File: src/rtl/pipeline_ctrl_pkg.sv
// Shared encodings for the pipeline control block: FSM state codes, the
// operand-forward select values seen by the ALU-input muxes, and a small
// register-hit helper used by both the hazard and the forwarding logic.
package pipeline_ctrl_pkg;

    localparam int REG_ADDR_W  = 5;
    localparam int PHASE_CNT_W = 3;

    localparam logic [1:0] STATE_IDLE  = 2'd0;
    localparam logic [1:0] STATE_STALL = 2'd1;
    localparam logic [1:0] STATE_FLUSH = 2'd2;
    localparam logic [1:0] STATE_EXC   = 2'd3;

    localparam logic [1:0] FWD_REGFILE = 2'b00;
    localparam logic [1:0] FWD_MEM     = 2'b01;
    localparam logic [1:0] FWD_WB      = 2'b10;

    // A later stage "hits" a source operand when it writes the same register.
    // Register 0 is deliberately not treated specially.
    function automatic logic regHit(
        input logic                  doWrite,
        input logic [REG_ADDR_W-1:0] dstAddr,
        input logic [REG_ADDR_W-1:0] srcAddr
    );
        return doWrite && (dstAddr == srcAddr);
    endfunction

endpackage

File: src/rtl/pipeline_ctrl_fwd_unit.sv
// Forward select for one source operand of the decode instruction.
// The MEM stage holds the younger result, so it wins over WB on a double hit.
module pipeline_ctrl_fwd_unit
    import pipeline_ctrl_pkg::*;
(
    input  logic [REG_ADDR_W-1:0] srcAddr,
    input  logic                  memDoRegWrite,
    input  logic [REG_ADDR_W-1:0] memWriteRegAddr,
    input  logic                  wbDoRegWrite,
    input  logic [REG_ADDR_W-1:0] wbWriteRegAddr,
    output logic [1:0]            fwdSel
);

    // Pick the youngest in-flight producer of this operand.
    always_comb begin
        fwdSel = FWD_REGFILE;
        if (regHit(memDoRegWrite, memWriteRegAddr, srcAddr)) begin
            fwdSel = FWD_MEM;
        end else if (regHit(wbDoRegWrite, wbWriteRegAddr, srcAddr)) begin
            fwdSel = FWD_WB;
        end
    end

endmodule

File: src/rtl/pipeline_ctrl.sv
// Pipeline stall / flush / forwarding controller. Sequences load-use bubbles,
// taken-branch flushes and overflow exception redirects, and counts the
// cycles spent injecting bubbles.
module pipeline_ctrl
    import pipeline_ctrl_pkg::*;
#(
    parameter int LOAD_STALL_CYCLES   = 1,
    parameter int BRANCH_FLUSH_CYCLES = 2,
    parameter int STALL_CNT_W         = 16
) (
    input  logic                   clock,
    input  logic                   reset_n,
    input  logic [REG_ADDR_W-1:0]  iID_ra_addr,
    input  logic [REG_ADDR_W-1:0]  iID_rb_addr,
    input  logic                   iID_uses_rb,
    input  logic                   iEX_do_dm_read,
    input  logic                   iEX_do_reg_write,
    input  logic [REG_ADDR_W-1:0]  iEX_write_reg_addr,
    input  logic                   iMEM_do_reg_write,
    input  logic [REG_ADDR_W-1:0]  iMEM_write_reg_addr,
    input  logic                   iWB_do_reg_write,
    input  logic [REG_ADDR_W-1:0]  iWB_write_reg_addr,
    input  logic                   iEX_branch_taken,
    input  logic                   iMEM_alu_overflow,
    output logic                   oDo_flush_REG1,
    output logic                   oDo_flush_REG2,
    output logic                   oDo_flush_REG3,
    output logic                   oDo_flush_REG4,
    output logic                   oDo_hazard,
    output logic                   oPc_stall,
    output logic [1:0]             oFwd_ra_sel,
    output logic [1:0]             oFwd_rb_sel,
    output logic                   oExc_redirect,
    output logic [STALL_CNT_W-1:0] oStall_count
);

    localparam logic [PHASE_CNT_W-1:0] LOAD_RELOAD   = PHASE_CNT_W'(LOAD_STALL_CYCLES - 1);
    localparam logic [PHASE_CNT_W-1:0] BRANCH_RELOAD = PHASE_CNT_W'(BRANCH_FLUSH_CYCLES - 1);

    logic [1:0]             stateReg, stateNext;
    logic [PHASE_CNT_W-1:0] cntReg, cntNext;
    logic [STALL_CNT_W-1:0] stallCountReg;
    logic                   loadUse;
    logic                   hazard;

    // Decode reads a register that the load now in EX has not yet fetched.
    assign loadUse = iEX_do_dm_read && iEX_do_reg_write &&
                     (regHit(1'b1, iEX_write_reg_addr, iID_ra_addr) ||
                      (iID_uses_rb && regHit(1'b1, iEX_write_reg_addr, iID_rb_addr)));

    // Next-state logic, priority EXC > FLUSH > STALL. The IDLE cycle that
    // detects a load-use hazard is already the first bubble, so STALL only
    // covers the remaining LOAD_STALL_CYCLES-1 cycles and leaves on cnt==1.
    always_comb begin
        stateNext = stateReg;
        cntNext   = cntReg;
        case (stateReg)
            STATE_IDLE: begin
                if (iMEM_alu_overflow) begin
                    stateNext = STATE_EXC;
                end else if (iEX_branch_taken) begin
                    stateNext = STATE_FLUSH;
                    cntNext   = BRANCH_RELOAD;
                end else if (loadUse) begin
                    cntNext = LOAD_RELOAD;
                    if (LOAD_STALL_CYCLES > 1) begin
                        stateNext = STATE_STALL;
                    end
                end
            end
            STATE_STALL: begin
                if (iMEM_alu_overflow) begin
                    stateNext = STATE_EXC;
                end else if (iEX_branch_taken) begin
                    stateNext = STATE_FLUSH;
                    cntNext   = BRANCH_RELOAD;
                end else if (cntReg <= PHASE_CNT_W'(1)) begin
                    stateNext = STATE_IDLE;
                end else begin
                    cntNext = cntReg - PHASE_CNT_W'(1);
                end
            end
            STATE_FLUSH: begin
                if (iMEM_alu_overflow) begin
                    stateNext = STATE_EXC;
                end else if (cntReg == '0) begin
                    stateNext = STATE_IDLE;
                end else begin
                    cntNext = cntReg - PHASE_CNT_W'(1);
                end
            end
            default: begin
                stateNext = STATE_IDLE;
            end
        endcase
    end

    // State and phase counter registers.
    always_ff @(posedge clock or negedge reset_n) begin
        if (!reset_n) begin
            stateReg <= STATE_IDLE;
            cntReg   <= '0;
        end else begin
            stateReg <= stateNext;
            cntReg   <= cntNext;
        end
    end

    // Bubble request: immediate in IDLE unless a redirect takes precedence,
    // and held for the whole STALL state.
    always_comb begin
        hazard = (stateReg == STATE_STALL) ||
                 ((stateReg == STATE_IDLE) && loadUse &&
                  !iMEM_alu_overflow && !iEX_branch_taken);
    end

    // Saturating count of bubble cycles.
    always_ff @(posedge clock or negedge reset_n) begin
        if (!reset_n) begin
            stallCountReg <= '0;
        end else if (hazard && (stallCountReg != '1)) begin
            stallCountReg <= stallCountReg + STALL_CNT_W'(1);
        end
    end

    assign oDo_hazard     = hazard;
    assign oPc_stall      = hazard;
    assign oDo_flush_REG1 = (stateReg == STATE_FLUSH) || (stateReg == STATE_EXC);
    assign oDo_flush_REG2 = (stateReg == STATE_FLUSH) || (stateReg == STATE_EXC);
    assign oDo_flush_REG3 = (stateReg == STATE_EXC);
    assign oDo_flush_REG4 = 1'b0;
    assign oExc_redirect  = (stateReg == STATE_EXC);
    assign oStall_count   = stallCountReg;

    pipeline_ctrl_fwd_unit raFwd (
        .srcAddr         (iID_ra_addr),
        .memDoRegWrite   (iMEM_do_reg_write),
        .memWriteRegAddr (iMEM_write_reg_addr),
        .wbDoRegWrite    (iWB_do_reg_write),
        .wbWriteRegAddr  (iWB_write_reg_addr),
        .fwdSel          (oFwd_ra_sel)
    );

    pipeline_ctrl_fwd_unit rbFwd (
        .srcAddr         (iID_rb_addr),
        .memDoRegWrite   (iMEM_do_reg_write),
        .memWriteRegAddr (iMEM_write_reg_addr),
        .wbDoRegWrite    (iWB_do_reg_write),
        .wbWriteRegAddr  (iWB_write_reg_addr),
        .fwdSel          (oFwd_rb_sel)
    );

endmodule

File: config.mk
export PLATFORM = ihp-sg13g2
export DESIGN_NAME = pipeline_ctrl
export DESIGN_NICKNAME = d
export VERILOG_FILES = /design/src/rtl/pipeline_ctrl_pkg.sv /design/src/rtl/pipeline_ctrl_fwd_unit.sv /design/src/rtl/pipeline_ctrl.sv
export SDC_FILE = /design/constraint.sdc
export NUM_CORES = 1
export LEC_CHECK = 0
export BUFFER_PORTS_ARGS = -buffer_cell sg13g2_buf_2
export CAP_MARGIN = 5
export CORE_MARGIN = 30
export CORE_UTILIZATION = 30
export DETAILED_ROUTE_END_ITERATION = 7
export GPL_TIMING_DRIVEN = 0
export PLACE_DENSITY = 0.61
export SLEW_MARGIN = 20
export SYNTH_ARGS = -nofsm -noshare
export SYNTH_HDL_FRONTEND = slang
export SYNTH_SLANG_ARGS = --single-unit
File: constraint.sdc
create_clock -name clock -period 1.8 [get_ports clock]
set_input_delay 0.18 -clock clock [delete_from_list [all_inputs] [get_ports clock]]
set_output_delay 0.18 -clock clock [all_outputs]
set_load 0.1 [all_outputs]
==> results of run 1 <==
area by class of cell:
| cell class | instances | share of cell area, % |
|---|---|---|
| Buffer | 8 | 2.67 |
| Timing Repair Buffer | 66 | 17.3 |
| Clock inverter | 3 | 0.481 |
| Inverter | 5 | 0.802 |
| Tie cell | 1 | 0.214 |
| Clock buffer | 5 | 2.14 |
| Multi-Input combinational cell | 134 | 46.1 |
| Sequential cell | 21 | 30.3 |
layout by cell type, fill, tap and decap left out, drive strengths merged, types with 7 or more instances in the layout:
cell and count:
dfrbpq 21, nand3 13, inv 8, xor2 25, buf 79, nor4 8, and3 7, and2 8
nand2 9, xnor2 18
final timing paths:
kind | to | cells past startpoint | startpoint | slack, ns
worst max-delay path | oStall_count[12]$_DFFE_PN0P_ | 10 | stateReg[1]$_DFFE_PN0P_ | 0.21
worst min-delay path | stateReg[1]$_DFFE_PN0P_ | 3 | iMEM_alu_overflow | 0.23
worst max register to register | oStall_count[12]$_DFFE_PN0P_ | 10 | stateReg[1]$_DFFE_PN0P_ | 0.21
worst min register to register | cntReg[2]$_DFFE_PN0P_ | 1 | cntReg[2]$_DFFE_PN0P_ | 0.31
max in group asynchronous | cntReg[1]$_DFFE_PN0P_ | 3 | reset_n | 1.14
min in group asynchronous | oStall_count[5]$_DFFE_PN0P_ | 2 | reset_n | 0.36
Yosys cell counts (2+ instances only):
cell and n:
xor2_1 25, dfrbpq_1 21, xnor2_1 18, nand3_1 13, nand2_1 9, and2_1 8, and3_1 7, buf_1 6
nor2_1 6, o21ai_1 6, a21oi_1 5, inv_1 5, nand2b_1 5, nand4_1 5, nor2b_1 5, nor4_1 5
nor3_1 3, nor4_2 3, buf_8 2, mux2_1 2, nand3b_1 2
metal layers:
layer / share of wire (%) / GRT usage [%] / up-vias
Metal2: 48 / 7.42 / 574
Metal5: 0 / 0 / -
Metal3: 52 / 6.94 / 0
Metal4: 0 / 0 / 0
Metal1: - / - / 738
metrics by stage:
stage	area (um2)	total power, mW
floorplan	2720	1.37
global placement	3250	1.55
detailed placement	3300	1.57
CTS	3390	1.78
global route	3390	1.84
finish	3390	1.76
flip-flops by register name (all words and copies together) (netlist names):
register,flops
cntReg,3
oStall_count,16
stateReg,2
critical path, stage by stage, from the launching register on:
cell and delay, ns:
dfrbpq_1 0.21, buf_8 0.09, buf_1 0.13, nor3_2 0.14
and3_1 0.13, a22oi_1 0.09, a21oi_2 0.16, buf_8 0.11
buf_1 0.16, nand3_1 0.13, xnor2_1 0.11
cell families after synthesis:
| group | Yosys count | share of synthesized area (%) |
|---|---|---|
| and+or+nand+nor | 75 | 28.0 |
| xor gates and xnor gates | 43 | 23.0 |
| DFF | 21 | 37.9 |
| AOI/OAI and AO/OA | 14 | 5.15 |
| buffers and inverters | 13 | 4.34 |
| muxes | 2 | 1.34 |
| other | 1 | 0.267 |
power groups by stage:
stage	clock, mW	combinational, mW	sequential (mW)
2_1_floorplan	0	0.388	0.984
3_3_place_gp	0	0.753	0.797
3_5_place_dp	0	0.768	0.798
4_1_cts	0.220	0.768	0.792
5_1_grt	0.237	0.805	0.799
6_report	0.210	0.761	0.789
==> metrics, run 1 <==
Final Cycle Share approximately nine tenths; hold_ws approximately 0.23 ns; ant diodes 0; setup TNS 0 ns; Yosys cell types 29; first-pass GRT wire length approximately 9400 um; die width between 150 and 200 um; fin worst setup slack between 0.2 and 0.25 ns; CP Class reg -> reg; worst slew pin tran 0.291 ns; Pwr Density between 500 and 600 nW/um2; Combinational Power Share a little over two fifths; clk root buf buf_4; Fillers 577; share of layout cells above drive strength 1 between 30% and 40%; Max-Cap Viols 0; storage element area slightly above 1000 um2; wire length on Metal4 0 um; Post-DRT Antenna Nets 0; Clock Power Share a little under an eighth; register share of total power ~45%; Sw Ratio a little under 40%; Lkg Pwr around 360 nW; Skew-Pair Late Insertion Delay ~0.19 ns; Final min period 1.59 ns; Yosys warnings 1; pin count of the biggest net entering global routing 9; Mean Syn Cell Area 16.1 um2; Worst setup SP type flip-flop; DRT iter0 DRCs 23; syn_nets roughly 200; final net count around 280; Non-Filler Instances 243; clock skew ~0.0037 ns; TritonCTS clock tree built; Core Region roughly 8900 um2; area delta synth->final 25.0%; post-synth top area share around 38%; Yosys reg bits 21; routed via count 1312; initial core utilization 30.4%; WP data arrival between 1.5 and 2 ns; WL final between 6000 and 7000 um; clock-pin slew on the worst setup and hold paths about 0.040 ns; WL/cell roughly 26 um; number of vias per cell ~5.4; Gate Count Post-Synth 169; Hold Path Class in -> reg; status finished clean; internal power about 1.1 mW; WL Metal3 3350 um; Max Fclk ~630 MHz; Main synth FF type dfrbpq_1; post-CTS setup repair buffer count 0; final hold violation count 0; max-fanout violation count 0; Synth Cell Area between 2000 and 3000 um2; TAP cells 0; wire length on Metal2 ~3000 um; initial antenna violation count 0; Final Setup Violations 0; Row Count 25; RSZ-0062 raised after global routing false; area of the multi-input gates between 1500 and 2000 um2; Synth area leader dfrbpq_1; hold_buf cts 0; Critical Path RT 1.87 ns; total global-route track usage 3.59%; top post-synthesis cells by area dfrbpq_1 (38%), xor2_1 (13%), xnor2_1 (9.6%); Overflow after GRT 0; gp weighted congestion 0.557; H-tree levels 2; Net Sw Power roughly 0.7 mW; Max Root-Sink Buffers 2; Inst Count DP between 200 and 250; Core Util, Final ~38%; post-cts sizing count 0; Setup crit end kind flip-flop; Max Slew Vio Count 0; Die Y 155 um; vias in the first global route roughly 1500; Num CTS Buffers 5; CTS sink cnt 21; Die ar. 24100 um2; Slew headroom 88.4%; Max FO, Critical Path 8; PortBufs 59; DRC viols 0; sequential fraction of the synthesis area a little under two fifths; IO Count between 60 and 70; pre-CTS WS around 0.2 ns; DRT Pass-1 Iters 3; DP HPWL between 5000 and 6000 um; Max IR drop VDD 0.00368 V
(Power assumes the default switching activity.)
==> run 2, diff against run 1 <==
--- a/config.mk
+++ b/config.mk
@@ -11,8 +11,9 @@
 export CORE_UTILIZATION = 30
 export DETAILED_ROUTE_END_ITERATION = 7
 export GPL_TIMING_DRIVEN = 0
-export PLACE_DENSITY = 0.61
+export PLACE_DENSITY = 0.6
 export SLEW_MARGIN = 20
 export SYNTH_ARGS = -nofsm -noshare
 export SYNTH_HDL_FRONTEND = slang
+export SYNTH_HIERARCHICAL = 1
 export SYNTH_SLANG_ARGS = --single-unit
==> run 2 against run 1 <==
  * Routed wire length increased by 7.4%
  * Setup slack got worse by 0.088 ns
  * Synthesized cell count up 8.9%
  * Synthesized area is 8.4% higher
  * Die area increased by 5.1%
  * Global-route usage about the same
  * Via count grew 11%
==> metrics, run 2 <==
status finished clean (unchanged); Max IR drop VDD 0.00241 V (was 0.00368 V); syn_nets 218 (was 203); Num CTS Buffers 5 (unchanged); most common cell after layout, fill and taps aside buf_2 (unchanged); hold wc startpoint iMEM_alu_overflow (unchanged); pin count of the biggest net entering global routing 9 (unchanged); TAP cells 0 (unchanged); TritonCTS clock tree built (unchanged); Gate Count Post-Synth 184 (was 169); Sw Ratio 40.6% (was 39.4%); cell count along the critical path 10 (unchanged); CP top delay family buffers and inverters (unchanged); hold_buf cts 0 (unchanged); internal power 1.18 mW (was 1.07 mW); WL final 6840 um (was 6370 um); die width 159 um (was 155 um); setup TNS 0 ns (unchanged); Max Root-Sink Buffers 2 (unchanged); Max-Cap Viols 0 (unchanged); vias in the first global route 1559 (was 1466); IO Count 61 (unchanged); Net Sw Power 0.808 mW (was 0.694 mW); Skew-Pair Late Insertion Delay 0.19 ns (about the same); WL/cell 26.4 um (was 26.2 um); Final Setup Violations 0 (unchanged); Die ar. 25300 um2 (was 24100 um2); Row Count 26 (was 25); H-tree levels 2 (unchanged); Crit path largest cell delay 0.21 ns (about the same); Post-DRT Antenna Nets 0 (unchanged); fin area 3660 um2 (was 3390 um2); worst hold stages 3 (unchanged); final net count 292 (was 276); CP Class reg -> out (was reg -> reg); count leader, synth xor2_1 (unchanged); Pwr Density 543 nW/um2 (was 519 nW/um2); Die Y 159 um (was 155 um); Worst setup SP type flip-flop (unchanged); worst r2r path cells 9 (was 10); worst r2r src stateReg[1]$_DFFE_PN0P_ (unchanged); Yosys reg bits 21 (unchanged); fin worst setup slack 0.125 ns (was 0.214 ns); routed via count 1455 (was 1312); Synth top cells by count xor2_1 (29), dfrbpq_1 (21), nand2_1 (11) (was xor2_1 (25), dfrbpq_1 (21), xnor2_1 (18)); initial antenna violation count 0 (unchanged); gp weighted congestion 0.582 (was 0.557); Final Cycle Share 93.0% (was 88.1%); worst slew pin tran 0.268 ns (was 0.291 ns); post-synth top area share 35.0% (was 37.9%); ant diodes 0 (unchanged); Combinational Power Share 47.7% (was 43.2%); number of vias per cell 5.62 (was 5.40); initial core utilization 30.4% (about the same); Final min period 1.67 ns (was 1.59 ns); CP Cell Sequence or3_1 > nor4_2 > a221oi_1 > buf_4 > buf_4 > buf_16 > buf_2 > inv_2 > buf_2 > buf_8 (was buf_8 > buf_1 > nor3_2 > and3_1 > a22oi_1 > a21oi_2 > buf_8 > buf_1 > nand3_1 > xnor2_1); Yosys cell types 33 (was 29); Synth Cell Area 2940 um2 (was 2710 um2); DRT iter0 DRCs 70 (was 23); final hold violation count 0 (unchanged); Core Util, Final 37.9% (was 38.0%); clk root buf buf_4 (unchanged); Cell Area, Placed 3530 um2 (was 3300 um2); register share of total power 41.6% (was 44.8%); Clock Power Share 10.7% (was 11.9%); Main synth FF type dfrbpq_1 (unchanged); Critical Path RT 1.62 ns (was 1.87 ns); first-pass GRT wire length 10400 um (was 9420 um); WP data arrival 1.49 ns (was 1.66 ns); max FFs per register 16 (unchanged); area delta synth->final 24.5% (was 25.0%); DRT Pass-1 Iters 4 (was 3); clock skew 0.00580 ns (was 0.00368 ns); Lkg Pwr 389 nW (was 364 nW); Setup crit end kind output port (was flip-flop); CP startpoint stateReg[1]$_DFFE_PN0P_ (unchanged); Slowest cell on crit path dfrbpq_2 (was dfrbpq_1); Yosys warnings 5 (was 1); WP buf/inv 7 (was 4); Max FO, Critical Path 8 (unchanged); CTS sink cnt 21 (unchanged); pre-CTS WS -0.0791 ns (was 0.200 ns); Slew headroom 89.3% (was 88.4%); Max Fclk 597 MHz (was 630 MHz); share of layout cells above drive strength 1 34.4% (was 30.0%); max-fanout violation count 0 (unchanged); Overflow after GRT 0 (unchanged); PortBufs 59 (unchanged); total global-route track usage 3.63% (was 3.59%); Max Slew Vio Count 0 (unchanged); Mean Syn Cell Area 16.0 um2 (was 16.1 um2); top post-synthesis cells by area dfrbpq_1 (35%), xor2_1 (14%), nor4_2 (4.4%) (was dfrbpq_1 (38%), xor2_1 (13%), xnor2_1 (9.6%)); Synth area leader dfrbpq_1 (unchanged); DP HPWL 5800 um (was 5450 um); most frequent cells in the layout buf_2 (62), xor2_1 (29), dfrbpq_1 (20) (was buf_2 (59), xor2_1 (25), dfrbpq_1 (21)); Hold Path Class in -> reg (unchanged); clock-pin slew on the worst setup and hold paths 0.04 ns (about the same); DRC viols 0 (unchanged); Core Region 9670 um2 (was 8940 um2); sequential fraction of the synthesis area 35.0% (was 37.9%)
## run 2: changes by cell type in the layout (fill, tap and decap cells not counted), moves of 4 or more
| cell | before | now |
|---|---|---|
| buf_1 | 13 | 7 |
| and3_1 | 7 | 3 |
| nor2_1 | 6 | 10 |
| nor3_1 | 3 | 7 |
| mux2_1 | 2 | 6 |
| xnor2_1 | 18 | 6 |
| and2_1 | 8 | 3 |
| xor2_1 | 25 | 29 |
| nand3_1 | 13 | 7 |
| buf_4 | 5 | 10 |
## run 2: per-layer routing
layer	GRT usage, %	wire [um]	up-vias
Metal3	5.77	3040	10
Metal1	-	-	801
Metal5	0	0	-
Metal2	9.03	3740	644
Metal4	0.105	63	0
## run 2: power by group through the flow
stage          Clock [mW]  Combinational, mW  Sequential [mW]
4_1_cts             0.222              0.948            0.827
3_3_place_gp            0              0.917            0.835
5_1_grt             0.239               1.01            0.837
2_1_floorplan           0              0.485             1.06
3_5_place_dp            0              0.935            0.835
6_report            0.213              0.949            0.827
## run 2: worst paths after layout
kind | end | slack [ns]
worst max-delay path | oPc_stall | 0.13
worst min-delay path | stateReg[0]$_DFFE_PN0P_ | 0.20
worst max register to register | oStall_count[1]$_DFFE_PN0P_ | 0.38
worst min register to register | oStall_count[3]$_DFFE_PN0P_ | 0.29
max in group asynchronous | oStall_count[0]$_DFFE_PN0P_ | 1.13
min in group asynchronous | oStall_count[7]$_DFFE_PN0P_ | 0.37
## run 2: final cells by class
class	instances	area (um2)
flip-flops and latches	21	1030
tie cells	1	7.26
clock inverters	3	16.3
multi-input cells	142	1680
plain buffers	11	176
repair buffers	67	626
clock buffers	5	72.6
inverters	9	50.8
fillers	648	6010
## run 2: through the flow
stage | hold WS [ns] | power (mW) | cells
floorplan | 0.263 | 1.55 | 184
detailed placement | 0.284 | 1.77 | 250
global route | 0.190 | 2.09 | 259
CTS | 0.191 | 2.00 | 258
global placement | 0.284 | 1.75 | 243
finish | 0.196 | 1.99 | 259
## run 2: cell families after synthesis
group / after synthesis / synth area share [%]
and+or+nand+nor: 79 / 28.4
xor gates and xnor gates: 35 / 17.3
AOI/OAI and AO/OA: 22 / 7.83
DFF: 21 / 35.0
buffers and inverters: 20 / 7.59
muxes: 6 / 3.70
other: 1 / 0.247
## run 2: timing repair
| action | 4_1_cts | 5_1_grt |
|---|---|---|
| resized for setup | 5 | 4 |
| setup buffers | 0 | 1 |
| setup endpoints to repair | 2 | 2 |
| pin swaps | 0 | 2 |
## run 2: worst min-delay path, cell delays in order
cell and delay (ns):
buf_2 0.08, a21oi_1 0.05, nor2_1 0.04
==> run 3, diff against run 2 <==
--- a/config.mk
+++ b/config.mk
@@ -12,6 +12,7 @@
 export DETAILED_ROUTE_END_ITERATION = 7
 export GPL_TIMING_DRIVEN = 0
 export PLACE_DENSITY = 0.6
+export RECOVER_POWER = 50
 export SLEW_MARGIN = 20
 export SYNTH_ARGS = -nofsm -noshare
 export SYNTH_HDL_FRONTEND = slang
==> run 3 against run 2 <==
  * Count of clock-buffer cells in the layout stayed put
  * Critical path depth stayed put
  * Hold slack hardly changed
  * Combinational power is 1% lower
  * Non-clock buffer count stayed put
  * Routed wire length stayed put
  * Die area stayed put
  * First-iteration DRC count stayed put
  * Power is 0.63% lower
  * Maximum frequency is 0.15% higher
  * Global-route usage stayed put
  * Clock skew hardly changed
==> metrics, run 3 (synthesized netlist as in run 2, its figures left out) <==
Setup crit end kind output port (unchanged); PortBufs 59 (unchanged); routed via count 1462 (was 1455); IO Count 61 (unchanged); Hold Path Class in -> reg (unchanged); most common cell after layout, fill and taps aside buf_2 (unchanged); Final Setup Violations 0 (unchanged); Crit path largest cell delay 0.21 ns (about the same); Slowest cell on crit path dfrbpq_2 (unchanged); Non-Filler Instances 259 (unchanged); worst r2r path cells 9 (unchanged); number of vias per cell 5.64 (was 5.62); clock-pin slew on the worst setup and hold paths 0.04 ns (about the same); initial core utilization 30.4% (unchanged); WL/cell 26.4 um (unchanged); Cell Area, Placed 3530 um2 (unchanged); H-tree levels 2 (unchanged); setup TNS 0 ns (unchanged); worst slew pin tran 0.440 ns (was 0.268 ns); die width 159 um (unchanged); clock skew 0.00580 ns (about the same); Die ar. 25300 um2 (unchanged); Final Cycle Share 92.9% (was 93.0%); ant diodes 0 (unchanged); Max FO, Critical Path 8 (unchanged); area delta synth->final 23.8% (was 24.5%); DRT iter0 DRCs 70 (unchanged); first-pass GRT wire length 10400 um (unchanged); Post-DRT Antenna Nets 0 (unchanged); CTS sink cnt 21 (unchanged); final net count 292 (unchanged); TAP cells 0 (unchanged); vias in the first global route 1559 (unchanged); Core Util, Final 37.6% (was 37.9%); Die Y 159 um (unchanged); Core Region 9670 um2 (unchanged); Max IR drop VDD 0.00240 V (was 0.00241 V); fin area 3640 um2 (was 3660 um2); Sw Ratio 40.9% (was 40.6%); max FFs per register 16 (unchanged); Lkg Pwr 389 nW (about the same); DRC viols 0 (unchanged); DRT Pass-1 Iters 4 (unchanged); worst hold stages 3 (unchanged); CP Class reg -> out (unchanged); pin count of the biggest net entering global routing 9 (unchanged); Overflow after GRT 0 (unchanged); most frequent cells in the layout buf_2 (50), xor2_1 (29), dfrbpq_1 (20) (was buf_2 (62), xor2_1 (29), dfrbpq_1 (20)); CP Cell Sequence or3_1 > nor4_2 > a221oi_1 > buf_4 > buf_4 > buf_16 > buf_2 > inv_2 > buf_2 > buf_8 (unchanged); Num CTS Buffers 5 (unchanged); Max-Cap Viols 0 (unchanged); Critical Path RT 1.62 ns (about the same); Pwr Density 543 nW/um2 (about the same); gp weighted congestion 0.582 (unchanged); Inst Count DP 250 (unchanged); final hold violation count 0 (unchanged); PnR Total Power 1.98 mW (was 1.99 mW); Max Slew Vio Count 0 (unchanged); share of layout cells above drive strength 1 29.7% (was 34.4%); Slew headroom 82.5% (was 89.3%); DP HPWL 5800 um (unchanged); Final min period 1.67 ns (about the same); register share of total power 41.8% (was 41.6%); Max Root-Sink Buffers 2 (unchanged); Combinational Power Share 47.4% (was 47.7%); max-fanout violation count 0 (unchanged); Worst setup SP type flip-flop (unchanged); status finished clean (unchanged); hold_buf cts 0 (unchanged); WP data arrival 1.49 ns (about the same); WL final 6840 um (unchanged); clk root buf buf_4 (unchanged); internal power 1.17 mW (was 1.18 mW); initial antenna violation count 0 (unchanged); Max Fclk 598 MHz (was 597 MHz); Net Sw Power 0.808 mW (about the same); Row Count 26 (unchanged); Skew-Pair Late Insertion Delay 0.19 ns (about the same); total global-route track usage 3.63% (unchanged); TritonCTS clock tree built (unchanged); Clock Power Share 10.8% (was 10.7%)
==> run 3: cell types whose count changed in the layout (fill, tap and decap cells not counted) <==
cell | before | now
buf_1 | 7 | 19
buf_2 | 62 | 50
==> run 3: path summary, 6_finish.rpt <==
check                                             from                     endpoint  slack, ns
max                            stateReg[1]$_DFFE_PN0P_                    oPc_stall       0.13
min                                  iMEM_alu_overflow      stateReg[0]$_DFFE_PN0P_       0.20
max reg2reg                    stateReg[1]$_DFFE_PN0P_  oStall_count[1]$_DFFE_PN0P_       0.39
min reg2reg                oStall_count[3]$_DFFE_PN0P_  oStall_count[3]$_DFFE_PN0P_       0.29
max in group asynchronous                      reset_n  oStall_count[0]$_DFFE_PN0P_       1.13
min in group asynchronous                      reset_n  oStall_count[7]$_DFFE_PN0P_       0.37
==> run 3: what timing repair did <==
item,4_1_cts,5_1_grt
gates resized for setup,5,4
pin swaps,0,2
setup buffers,0,1
setup endpoints to repair,2,2
cloned,0,0
==> run 3: through the flow <==
step                setup slack, ns  hold WS, ns
finish                        0.128        0.196
global route             -0.0000664        0.190
global placement              0.346        0.284
floorplan                    0.0866        0.263
detailed placement          -0.0791        0.284
CTS                          0.0104        0.191
==> run 3: power groups by stage <==
stage / clock [mW] / sequential, mW / combinational (mW)
after floorplan: 0 / 1.06 / 0.485
after global placement: 0 / 0.835 / 0.917
after detailed placement: 0 / 0.835 / 0.935
after CTS: 0.222 / 0.827 / 0.948
after global routing: 0.239 / 0.837 / 1.00
final: 0.213 / 0.826 / 0.937
==> run 3: routing by layer <==
metal	GRT usage (%)	wire length, um	up-vias
Metal4	0.105	64	0
Metal5	0	0	-
Metal2	9.03	3740	649
Metal1	-	-	801
Metal3	5.77	3040	12
==> run 3: cell type report <==
| cell class | count | area (um2) |
|---|---|---|
| flip-flops and latches | 21 | 1030 |
| tie cells | 1 | 7.26 |
| clock inverters | 3 | 16.3 |
| plain buffers | 11 | 176 |
| repair buffers | 67 | 604 |
| multi-input cells | 142 | 1680 |
| clock buffers | 5 | 72.6 |
| fillers | 650 | 6030 |
| inverters | 9 | 50.8 |
==> run 3: worst max-delay path: cells and delay by family (launching register included) <==
family / cells / cell delay [ns]
AOI/OAI and AO/OA: 1 / 0.11
buffers and inverters: 7 / 0.65
DFF: 1 / 0.21
and+or+nand+nor: 2 / 0.32
